$ cat src/rtl/imem_fetch_ctrl.sv
// Instruction fetch controller: drives a combinational instruction memory and hands
// instructions to decode over a valid/ready link. Optional macro: FETCH_ECALL_HALT_EN.
module imem_fetch_ctrl #(
    parameter logic [63:0] RESET_PC  = 64'h0,
    parameter int unsigned MEM_WORDS = 256
) (
    input  logic        clk,
    input  logic        rst_n,
    output logic [63:0] imem_addr,
    input  logic [31:0] imem_data,
    input  logic        redirect_valid,
    input  logic [63:0] redirect_pc,
    output logic        out_valid,
    input  logic        out_ready,
    output logic [31:0] out_instr,
    output logic [63:0] out_pc,
    output logic        halted,
    output logic        misalign_err
);

    typedef enum logic [1:0] {StIdle, StFetch, StHold, StHalt} state_e;

    state_e      state_q, state_d;
    logic [63:0] pc_q, pc_d;
    logic        valid_q, valid_d;
    logic [31:0] instr_q, instr_d;
    logic [63:0] opc_q, opc_d;
    logic        misalign_q, misalign_d;
    logic        ecall_take;

    // Out-of-range indices are the memory's problem; the depth is informational only.
    logic unused_mem_words;
    assign unused_mem_words = ^MEM_WORDS;

    assign imem_addr    = {2'b00, pc_q[63:2]};
    assign out_valid    = valid_q;
    assign out_instr    = instr_q;
    assign out_pc       = opc_q;
    assign misalign_err = misalign_q;

`ifdef FETCH_ECALL_HALT_EN
    localparam logic [31:0] EcallInstr = 32'h0000_0073;
    assign ecall_take = valid_q && out_ready && (instr_q == EcallInstr);
    assign halted     = (state_q == StHalt);
`else
    assign ecall_take = 1'b0;
    assign halted     = 1'b0;
`endif

    always_comb begin
        state_d    = state_q;
        pc_d       = pc_q;
        valid_d    = valid_q;
        instr_d    = instr_q;
        opc_d      = opc_q;
        misalign_d = misalign_q;

        if (state_q == StHalt) begin
            valid_d = 1'b0;
        end else if (redirect_valid) begin
            // Redirect wins over any handshake; the held instruction is dropped.
            pc_d    = {redirect_pc[63:2], 2'b00};
            valid_d = 1'b0;
            state_d = StFetch;
            if (redirect_pc[1:0] != 2'b00) begin
                misalign_d = 1'b1;
            end
        end else begin
            unique case (state_q)
                StIdle: begin
                    state_d = StFetch;
                end
                StFetch, StHold: begin
                    if (!valid_q || out_ready) begin
                        if (ecall_take) begin
                            valid_d = 1'b0;
                            state_d = StHalt;
                        end else begin
                            // Transfer and next capture share one edge: no bubble.
                            instr_d = imem_data;
                            opc_d   = pc_q;
                            valid_d = 1'b1;
                            pc_d    = pc_q + 64'd4;
                            state_d = StFetch;
                        end
                    end else begin
                        state_d = StHold;
                    end
                end
                default: begin
                    state_d = StIdle;
                end
            endcase
        end
    end

    always_ff @(posedge clk or negedge rst_n) begin
        if (!rst_n) begin
            state_q    <= StIdle;
            pc_q       <= RESET_PC;
            valid_q    <= 1'b0;
            instr_q    <= 32'h0;
            opc_q      <= 64'h0;
            misalign_q <= 1'b0;
        end else begin
            state_q    <= state_d;
            pc_q       <= pc_d;
            valid_q    <= valid_d;
            instr_q    <= instr_d;
            opc_q      <= opc_d;
            misalign_q <= misalign_d;
        end
    end

endmodule
$ cat config.mk
export PLATFORM = ihp-sg13g2
export DESIGN_NAME = imem_fetch_ctrl
export DESIGN_NICKNAME = d
export VERILOG_FILES = /design/src/rtl/imem_fetch_ctrl.sv
export SDC_FILE = /design/constraint.sdc
export NUM_CORES = 1
export LEC_CHECK = 0
export ABC_CLOCK_PERIOD_IN_PS = 1400
export BUFFER_PORTS_ARGS = -buffer_cell sg13g2_buf_2
export CAP_MARGIN = 20
export CORE_ASPECT_RATIO = 0.9
export CORE_MARGIN = 20
export CORE_UTILIZATION = 48
export CTS_CLUSTER_DIAMETER = 120
export DETAILED_ROUTE_END_ITERATION = 12
export PLACE_DENSITY_LB_ADDON = 0.12
export RECOVER_POWER = 50
export SLEW_MARGIN = 40
export SYNTH_ARGS = -nofsm -noshare
export SYNTH_HDL_FRONTEND = slang
export SYNTH_SLANG_ARGS = --single-unit
$ cat constraint.sdc
create_clock -name clk -period 1.4 [get_ports clk]
set_input_delay 0.14 -clock clk [delete_from_list [all_inputs] [get_ports clk]]
set_output_delay 0.14 -clock clk [all_outputs]
set_load 0.05 [all_outputs]
# Yosys cells after proc, flatten, opt, wreduce, memory -nomap -nowiden
# Index checks and enable logic that the tools add are counted.
dict set report totals {
  regBits 164
  in_bits 100
  output_inout_bits 163
}
dict set report classes {
  add_sub_neg 1
  eq_ne 3
  muxes 10
  bitwise 2
  n_reduce_logical 13
}
# cell count
set op_table {}
lappend op_table {{two-way mux 64 bit} 3}
lappend op_table {{adder 64 x 3 -> 64 bit (second input constant)} 1}
lappend op_table {{AND reduction 3 bit} 2}
lappend op_table {{nonzero test 2 bit} 3}
lappend op_table {{nonzero test 3 bit} 2}
lappend op_table {{equality test 2 bit (second input constant)} 2}
lappend op_table {{two-way mux 1 bit} 4}
lappend op_table {{two-way mux 2 bit} 2}
lappend op_table {{case mux 2 bit (2 select lines)} 1}
lappend op_table {{AND reduction 4 bit} 1}
lappend op_table {{equality test 2 x 1 -> 1 bit (second input constant)} 1}
lappend op_table {{zero test 2 bit} 1}
lappend op_table {{inverter 1 bit} 2}
lappend op_table {{AND reduction 2 bit} 1}
lappend op_table {{OR reduction 2 bit} 1}
lappend op_table {{zero test 1 bit} 1}
lappend op_table {{logical OR 1 bit} 1}

# Longest topological paths before layout
# Gate-level depths: netlist of the first run.
dict set report logic_depth {
  word_depth 6
  mapped_depth 10
  ltp_nobuf 5
}

# Worst setup path before layout of the first run
# OpenSTA, ideal clock, no wires.
dict set report synth_path {
  path_kind {reg-to-reg}
  from {register pc_q[4]}
  to {register pc_q[61]}
  setup_ps 135
  arrival_ps 1448
  slack_ps -184
  path_stages_with_launch 10
  path_buffers 4
  synth_period_minus_slack_ps 1584
  path_cell_list {dfrbpq_1 > buf_2 > nand4_1 > buf_4 > nor4_2 > buf_4 > and4_1 > buf_4 > a21oi_1 > nor4_2}
}
dict set report synth_between {
  elab_chain_len 4
}
# item line_no
set synth_rtl {}
lappend synth_rtl {{start, declared} 24} ;# logic [63:0] pc_q, pc_d;
lappend synth_rtl {{start signal, assigned} 107} ;# pc_q <= pc_d;
lappend synth_rtl {{adder 64 x 3 -> 64 bit} 83} ;# pc_d = pc_q + 64'd4;
lappend synth_rtl {{two-way mux 64 bit} 74} ;# if (!valid_q || out_ready) begin
lappend synth_rtl {{two-way mux 64 bit} 69} ;# unique case (state_q)
lappend synth_rtl {{two-way mux 64 bit} 60} ;# end else if (redirect_valid) begin
# No other way between the ends. The select of a mux whose other input is x is not followed.
# A chain may end at the register's enable or synchronous reset.

# Worst setup path after layout of the first run
dict set report layout_path {
  from {register pc_q[9]}
  to {register pc_q[50]}
}
# The elaborated chain is that of the path after synthesis.

==> results.yml, run 1 <==
outcome:
  outcome: "finished with violations"
  violations: "fanout limit"
placement:
  port_buffers: 257
  hpwl_um: 30800
  gp_congestion: 0.586
  dpl_cell_area_sq_um: 18000
synth:
  synth-seq-area-share_pct: 52.2
  syn_area_sq_um: 15000
  synthTopCellsByCount: "160 x dfrbpq_1, 102 x mux2_1, 53 x nand3_1"
  synthesis.instances: 788
  yosysMostFrequentCell: "dfrbpq_1"
  synth-main-ff-cell: "dfrbpq_1"
  syn_area_per_cell_sq_um: 19.1
  synth.area.top_cells: "dfrbpq_1 52%, mux2_1 12%, nand3_1 3.2%, a22oi_1 2.9%, nand4_1 2.8%"
  synth_top_area_share_pct: 52.2
  synth_warnings: 1
  ys_ff_latch: 160
  yosys.area.top_type: "dfrbpq_1"
  yosysUniqueCellTypes: 38
cells_and_area:
  stdcell_area_sq_um: 21200
  layout-drive-gt1-share_pct: 26.4
  area_growth_pct: 41.4
  nFillCells: 1384
  diodes: 0
  nets: 1404
timing:
  hold_viol_final: 0
  tns_ns: 0
  worst_slew_pin_slew_ns: 0.314
  rsz0062_at_grt: "true"
  slew_viol_final: 0
  fin_crit_ns: 1.39
  clock_skew_ns: 0.00899
  setup_violations: 0
  min_period_over_period_pct: 99.5
  fmax_mhz: 718
  max_slew_margin_pct: 87.5
  drv_fanout: 1
clock_network:
  clockBufferDepth: 3
  clkTransAtPathRegs_ns: 0.03
  cts_tree: "done"
  cts-root-buf: "buf_8"
  clock-sinks: 160
  cts_buffers: 49
  clock_latency_ns: 0.37
  htree_num_levels: 5
job:
  maxCapViolCount: 0
worst_setup_path:
  path_common_cell: "buf_4"
  critPathKind: "flop to flop"
  start_kind: "flop"
  worstPathRequired_ns: 1.64
  crit_fanout: 7
  crit_family: "simple AND/OR/NAND/NOR gates"
  critPathArrivalTime_ns: 1.64
  critPathCaptureType: "flop"
  critPathBufInv: 3
  crit_chain: "nand4_1 > buf_4 > nor4_2 > buf_4 > and4_2 > buf_8 > mux2_1 > o21ai_1"
  cp_slowest_cell: "and4_2"
  slowest_delay_ns: 0.22
drt:
  drtIter0Drc: 575
  routed_wl_um: 41400
  vias: 8004
  wl_per_cell_um: 31.7
  drc: 0
  viasPerCell: 6.13
  ant_nets: 0
  firstDrtPassIters: 5
floorplan:
  dieArea_sq_um: 47100
  coreArea_sq_um: 30300
  num_io_pins: 263
  die_x_um: 226
  taps: 0
  fp.dieH_um: 208
  start_util_pct: 49.6
  rows: 43
power:
  p_leak_nw: 749
  combPwrFrac_pct: 40.8
  p_seq_share_pct: 39.7
  power_frac_clock_pct: 19.5
  sw_frac_of_total_pct: 36.7
  ir_worst_vdd_mv: 16.9
  fin_total_pwr_w: 0.0253
  power.density_cell_area_nw_per_um2: 1190
  net-switching-power_w: 0.00929
  internal_power_w: 0.0160
global_route:
  grt_max_degree: 17
  antenna_found_initial: 0
  gr-total-overflow: 0
  grt.total_usage_pct: 11.4
  grt_pass1_wl_um: 61100
  grt_pass1_vias: 8425
min_path:
  hold_class: "input port to flop"
==> layout by cell type (no fill, tap or decap), types with 2 or more instances in the layout <==
cell type,instances
nand4_1,38
buf_16,19
a21oi_2,5
and2_2,2
mux2_1,102
nor3_2,2
nand3_1,53
and3_1,4
nand2_1,37
or2_1,7
nor2b_1,9
a21o_1,12
nand2b_1,9
a22oi_1,40
nand3b_1,6
buf_1,214
buf_2,230
dfrbpq_2,25
or4_1,7
and2_1,10
or3_1,4
tielo,5
nor4_1,12
inv_1,14
dlygate4sd3_1,90
nor4_2,7
buf_8,45
a21oi_1,19
a221oi_1,11
and4_1,18
nor2_1,48
o21ai_1,38
nor3_1,18
dfrbpq_1,135
buf_4,3
==> metal layers <==
metal   global-route usage [%]  up-vias  wire, um
Metal1                       -     4042         -
Metal2                    27.2     3750     20800
Metal3                    19.1      206     19100
Metal4                   0.152        6      1390
Metal5                       0        -        28
==> state kept, by name, summed over array words and instances (netlist names) <==
signal        cells
pc_q             62
out_valid         1
state_q           2
misalign_err      1
out_instr        32
out_pc           62
==> worst reg2reg max path, stage delays in order (launching register included) <==
cell,delay [ns]
dfrbpq_2,0.18
nand4_1,0.13
buf_4,0.12
nor4_2,0.14
buf_4,0.16
and4_2,0.22
buf_8,0.10
mux2_1,0.15
o21ai_1,0.08
==> power by group through the flow <==
stage / Combinational [W] / Sequential, W / Clock (W)
6_report: 0.0103 / 0.0100 / 0.00494
5_1_grt: 0.0110 / 0.0102 / 0.00518
4_1_cts: 0.0104 / 0.0100 / 0.00496
3_5_place_dp: 0.0102 / 0.0101 / 0
3_3_place_gp: 0.0102 / 0.0100 / 0
2_1_floorplan: 0.00368 / 0.0136 / 0
==> path summary, 6_finish.rpt <==
| kind | slack [ns] | start | cells past startpoint | to |
|---|---|---|---|---|
| min in group asynchronous | 0.15 | rst_n | 1 | out_pc[45]$_DFFE_PN0P_ |
| hold / removal | 0.02 | redirect_pc[31] | 3 | pc_q[31]$_DFFE_PN0P_ |
| setup reg to reg | 0.007 | pc_q[9]$_DFFE_PN0P_ | 8 | pc_q[50]$_DFFE_PN0P_ |
| max in group asynchronous | 0.49 | rst_n | 4 | pc_q[23]$_DFFE_PN0P_ |
| setup / recovery | 0.007 | pc_q[9]$_DFFE_PN0P_ | 8 | pc_q[50]$_DFFE_PN0P_ |
| hold reg to reg | 0.29 | misalign_err$_DFFE_PN0P_ | 2 | misalign_err$_DFFE_PN0P_ |
==> logic make-up after synthesis <==
group                  synth area share [%]
AND/OR/NAND/NOR                        19.3
flip-flops                             52.2
AO/OA/AOI/OAI                          8.71
multiplexers                           12.5
buffers and inverters                  7.19
XOR/XNOR                             0.0967
other                                0.0483
==> layout make-up <==
class | count | area [sq um] | area share [%]
Clock buffer | 53 | 1530 | 7.22
Inverter | 15 | 83.5 | 0.393
Tie cell | 5 | 36.3 | 0.171
Multi-Input combinational cell | 525 | 6160 | 29.0
Timing Repair Buffer | 548 | 5540 | 26.1
Sequential cell | 160 | 7880 | 37.1
==> per-stage QoR <==
step / util [%] / instances / hold slack (ns) / worst slack (ns)
6_report: 70.2 / 1306 / 0.0175 / 0.00694
4_1_cts: 69.7 / 1296 / 0.00124 / -0.00446
3_5_place_dp: 59.6 / 1146 / 0.282 / -0.0903
3_3_place_gp: 59.6 / 1146 / 0.271 / -0.100
2_1_floorplan: - / 792 / 0.237 / -0.0473
5_1_grt: 70.2 / 1306 / 0.0157 / -0.107
==> what timing repair did <==
item	CTS	global route
endpoints found under the setup margin	32	45
setup buffers	7	10
pin swaps	4	38
gates resized for setup	3	29
hold endpoints to repair	89	0
hold buffers	90	0
No activity file was read; power rests on OpenSTA's default activity.
==> run 2, diff against run 1 <==
Settings changed: CORE_UTILIZATION 48 to 32.
==> results.yml, run 2 (synthesis results as in run 1) <==
outcome:
  outcome: "finished with violations"
  violations: "fanout limit"
floorplan:
  rows: 53
  dieArea_sq_um: 65900
  coreArea_sq_um: 45700
  die_x_um: 268
  taps: 0
  fp.dieH_um: 246
  start_util_pct: 32.9
  num_io_pins: 263
clock_network:
  cts_buffers: 49
  clkTransAtPathRegs_ns: 0.03
  cts-root-buf: "buf_8"
  clock_latency_ns: 0.38
  clock-sinks: 160
  cts_tree: "done"
  clockBufferDepth: 3
  htree_num_levels: 5
placement:
  hpwl_um: 33900
  port_buffers: 257
  gp_congestion: 0.558
timing:
  worst_slew_pin_slew_ns: 0.336
  fin_crit_ns: 1.39
  slew_viol_final: 0
  fmax_mhz: 719
  setup_violations: 0
  min_period_over_period_pct: 99.3
  rsz0062_at_grt: "true"
  drv_fanout: 1
  tns_ns: 0
  max_slew_margin_pct: 86.6
  hold_viol_final: 0
  clock_skew_ns: 0.00997
worst_setup_path:
  critPathArrivalTime_ns: 1.63
  r2r_slack_ns: 0.03
  crit_fanout: 8
  worstPathRequired_ns: 1.64
  start_kind: "input port"
  critPathCaptureType: "flop"
  critPathKind: "input port to flop"
cells_and_area:
  layout-drive-gt1-share_pct: 25.4
  layout_commonest_cell: "buf_1"
  area_growth_pct: 41.7
  diodes: 0
  postLayoutCoreUtil_pct: 46.6
  nets: 1410
  layout_common_cells: "229 x buf_1, 221 x buf_2, 135 x dfrbpq_1"
  nFillCells: 2736
global_route:
  use_metal4_pct: 0
  grt.total_usage_pct: 8.65
  gr-usage-metal3_pct: 15.1
  grt_pass1_wl_um: 64900
  busiest_layer: "Metal2"
  grt_max_degree: 17
  grt_pass1_vias: 8429
  gr-total-overflow: 0
  antenna_found_initial: 0
  use_metal2_pct: 19.9
drt:
  drc: 0
  drtIter0Drc: 305
  firstDrtPassIters: 4
  ant_nets: 0
  viasPerCell: 5.96
  routed_wl_um: 43800
  wl_per_cell_um: 33.2
  vias: 7850
power:
  ir_worst_vdd_mv: 18.1
  power.density_cell_area_nw_per_um2: 1190
  p_leak_nw: 1680
job:
  maxCapViolCount: 0
min_path:
  hold_class: "input port to flop"
## run 2: area by class of cell
type	count	area [sq um]	share of cell area [%]
Sequential cell	160	7880	37.0
Multi-Input combinational cell	525	6130	28.8
Inverter	15	83.5	0.392
Tie cell	5	36.3	0.170
Timing Repair Buffer	554	5580	26.2
Clock buffer	59	1580	7.41
## run 2: per-stage QoR
stage	cells	setup slack, ns	hold slack [ns]	power [W]	instance area [sq um]
finish	1318	0.00937	0.0246	0.0254	21300
global route	1318	-0.112	0.00364	0.0266	21300
CTS	1311	-0.0247	0.00446	0.0258	21300
detailed placement	1157	-0.0686	0.282	0.0205	18200
global placement	1156	-0.0297	0.281	0.0205	18200
floorplan	792	-0.0473	0.237	0.0172	15300
## run 2: worst max-delay path: stages
cell	delay, ns
dlygate4sd3_1	0.35
buf_1	0.19
buf_4	0.18
buf_4	0.13
buf_1	0.11
o21ai_1	0.05
dlygate4sd3_1	0.39
o21ai_1	0.10
## run 2: timing repair
action,4_1_cts,5_1_grt
gates resized for setup,7,11
hold endpoints to repair,89,0
endpoints found under the setup margin,13,44
hold buffers,91,0
pin swaps,8,20
setup buffers,5,8
## run 2: power breakdown
group / internal, W / switching (W)
Sequential: 0.00918 / 0.000763
Combinational: 0.00345 / 0.00693
Clock: 0.00347 / 0.00159
Total: 0.0161 / 0.00928
## run 2: worst paths after layout
| kind | to | startpoint | cells past startpoint |
|---|---|---|---|
| hold reg to reg | misalign_err$_DFFE_PN0P_ | misalign_err$_DFFE_PN0P_ | 2 |
| setup reg to reg | pc_q[31]$_DFFE_PN0P_ | pc_q[6]$_DFFE_PN0P_ | 9 |
| max in group asynchronous | out_instr[13]$_DFFE_PN0P_ | rst_n | 5 |
| hold / removal | pc_q[18]$_DFFE_PN0P_ | redirect_pc[18] | 4 |
| setup / recovery | misalign_err$_DFFE_PN0P_ | redirect_valid | 8 |
| min in group asynchronous | out_pc[47]$_DFFE_PN0P_ | rst_n | 2 |
## run 2: per-layer routing
layer	part of all wire [%]	wire length, um	vias up
Metal4	1.5	668	2
Metal1	-	-	4049
Metal3	48	21200	109
Metal5	0.016	7	-
Metal2	50	21900	3690
==> run 3, diff against run 2 <==
Settings changed: ABC_CLOCK_PERIOD_IN_PS 1400 to 1600.
Clock period 1.4 ns to 1.6 ns, I/O delays scaled along.
==> results.yml, run 3 (synthesis results as in run 1) <==
outcome:
  outcome: "finished with violations"
  violations: "fanout limit"
clock_network:
  clock-sinks: 160
  cts-root-buf: "buf_8"
  cts_buffers: 49
  htree_num_levels: 5
  clockBufferDepth: 3
  clock_latency_ns: 0.37
  cts_tree: "done"
  clkTransAtPathRegs_ns: 0.03
timing:
  tns_ns: 0
  min_period_over_period_pct: 94.1
  setup_violations: 0
  drv_fanout: 1
  max_slew_margin_pct: 87.6
  rsz0062_at_grt: "false"
  hold_viol_final: 0
  slew_viol_final: 0
  setup_ws_ns: 0.0939
  clock_skew_ns: 0.00737
  fmax_mhz: 664
  worst_slew_pin_slew_ns: 0.310
  fin_crit_ns: 1.51
global_route:
  busiest_layer: "Metal2"
  grt_pass1_wl_um: 63800
  gr-total-overflow: 0
  use_metal4_pct: 0.0779
  grt.total_usage_pct: 8.53
  antenna_found_initial: 0
  grt_max_degree: 17
  use_metal2_pct: 19.6
  grt_pass1_vias: 8206
  gr-usage-metal3_pct: 14.8
drt:
  ant_nets: 0
  metal4_length_um: 680
  metal2Wirelength_um: 21900
  vias: 7628
  firstDrtPassIters: 4
  wl_metal3_um: 20700
  drtIter0Drc: 378
  viasPerCell: 6.05
  wl_per_cell_um: 34.4
  routed_wl_um: 43300
  drc: 0
power:
  p_leak_nw: 1730
  ir_worst_vdd_mv: 14.5
  power.density_cell_area_nw_per_um2: 1070
placement:
  gp_congestion: 0.551
  hpwl_um: 33800
  port_buffers: 257
  pre_cts_slack_ns: -0.0109
job:
  maxCapViolCount: 0
cells_and_area:
  area_growth_pct: 36.5
  layout_commonest_cell: "buf_1"
  layout-drive-gt1-share_pct: 21.3
  nets: 1362
  layout_common_cells: "217 x buf_1, 192 x buf_2, 160 x dfrbpq_1"
  diodes: 0
  nFillCells: 2718
min_path:
  hold_class: "input port to flop"
floorplan:
  dieArea_sq_um: 65900
  coreArea_sq_um: 45700
  die_x_um: 268
  start_util_pct: 32.9
  taps: 0
  fp.dieH_um: 246
  rows: 53
  num_io_pins: 263
worst_setup_path:
  critPathArrivalTime_ns: 1.75
  critPathKind: "flop to flop"
  worstPathRequired_ns: 1.84
  r2r_slack_ns: 0.09
  start_kind: "flop"
  critPathCaptureType: "flop"
  crit_fanout: 7
## run 3: cell types whose count changed in the layout (fill, tap and decap cells not counted)
| cell | previous run | this run |
|---|---|---|
| buf_16 | 17 | 16 |
| nor4_1 | 13 | 15 |
| dlygate4sd3_1 | 91 | 83 |
| dfrbpq_2 | 25 | 0 |
| a21oi_1 | 22 | 24 |
| buf_2 | 221 | 192 |
| a21oi_2 | 2 | 0 |
| nor4_2 | 6 | 4 |
| dfrbpq_1 | 135 | 160 |
| buf_8 | 48 | 40 |
| buf_1 | 229 | 217 |
## run 3: final cells by class
| type | count | area (sq um) | area share [%] |
|---|---|---|---|
| repair buffers | 506 | 4940 | 24.1 |
| inverters | 15 | 83.5 | 0.407 |
| flip-flops and latches | 160 | 7840 | 38.2 |
| tie cells | 5 | 36.3 | 0.177 |
| clock buffers | 49 | 1500 | 7.34 |
| multi-input cells | 525 | 6100 | 29.7 |
## run 3: worst max-delay path: stages, from the launching register on
cell	delay, ns
dfrbpq_1	0.18
nand4_1	0.25
nor4_2	0.18
buf_4	0.15
and4_2	0.25
buf_1	0.11
mux2_1	0.16
o21ai_1	0.08
## run 3: per-stage QoR
stage / util (%) / power (W) / instance area, sq um / instances / hold slack [ns]
after global routing: 44.9 / 0.0230 / 20500 / 1260 / 0.00277
after global placement: 38.9 / 0.0178 / 17800 / 1124 / 0.271
after detailed placement: 38.9 / 0.0178 / 17800 / 1124 / 0.291
after floorplan: - / 0.0149 / 15000 / 792 / 0.257
final: 44.9 / 0.0220 / 20500 / 1260 / 0.0115
after CTS: 45.2 / 0.0223 / 20600 / 1257 / 0.00150
## run 3: per-layer routing
layer,share of wire (%),vias up
Metal1,-,3955
Metal2,51,3562
Metal3,48,111
Metal5,0,-
Metal4,1.6,0
## run 3: final timing paths
path | cells after the start | startpoint | end
max | 7 | pc_q[9]$_DFFE_PN0P_ | pc_q[50]$_DFFE_PN0P_
min | 3 | redirect_pc[24] | pc_q[24]$_DFFE_PN0P_
max reg2reg | 7 | pc_q[9]$_DFFE_PN0P_ | pc_q[50]$_DFFE_PN0P_
max in group asynchronous | 4 | rst_n | out_instr[28]$_DFFE_PN0P_
min reg2reg | 2 | misalign_err$_DFFE_PN0P_ | misalign_err$_DFFE_PN0P_
min in group asynchronous | 1 | rst_n | out_pc[40]$_DFFE_PN0P_
## run 3: timing repair
item                                    CTS  global route
gates resized for setup                   0             1
setup buffers                             1             3
endpoints found under the setup margin    4            11
hold endpoints to repair                 83             0
pin swaps                                 1             2
hold buffers                             83             0
## run 3: power by group
group          total [W]  switching (W)  internal, W
Combinational    0.00891        0.00598      0.00293
Clock            0.00435        0.00139      0.00296
Sequential       0.00871       0.000734      0.00798
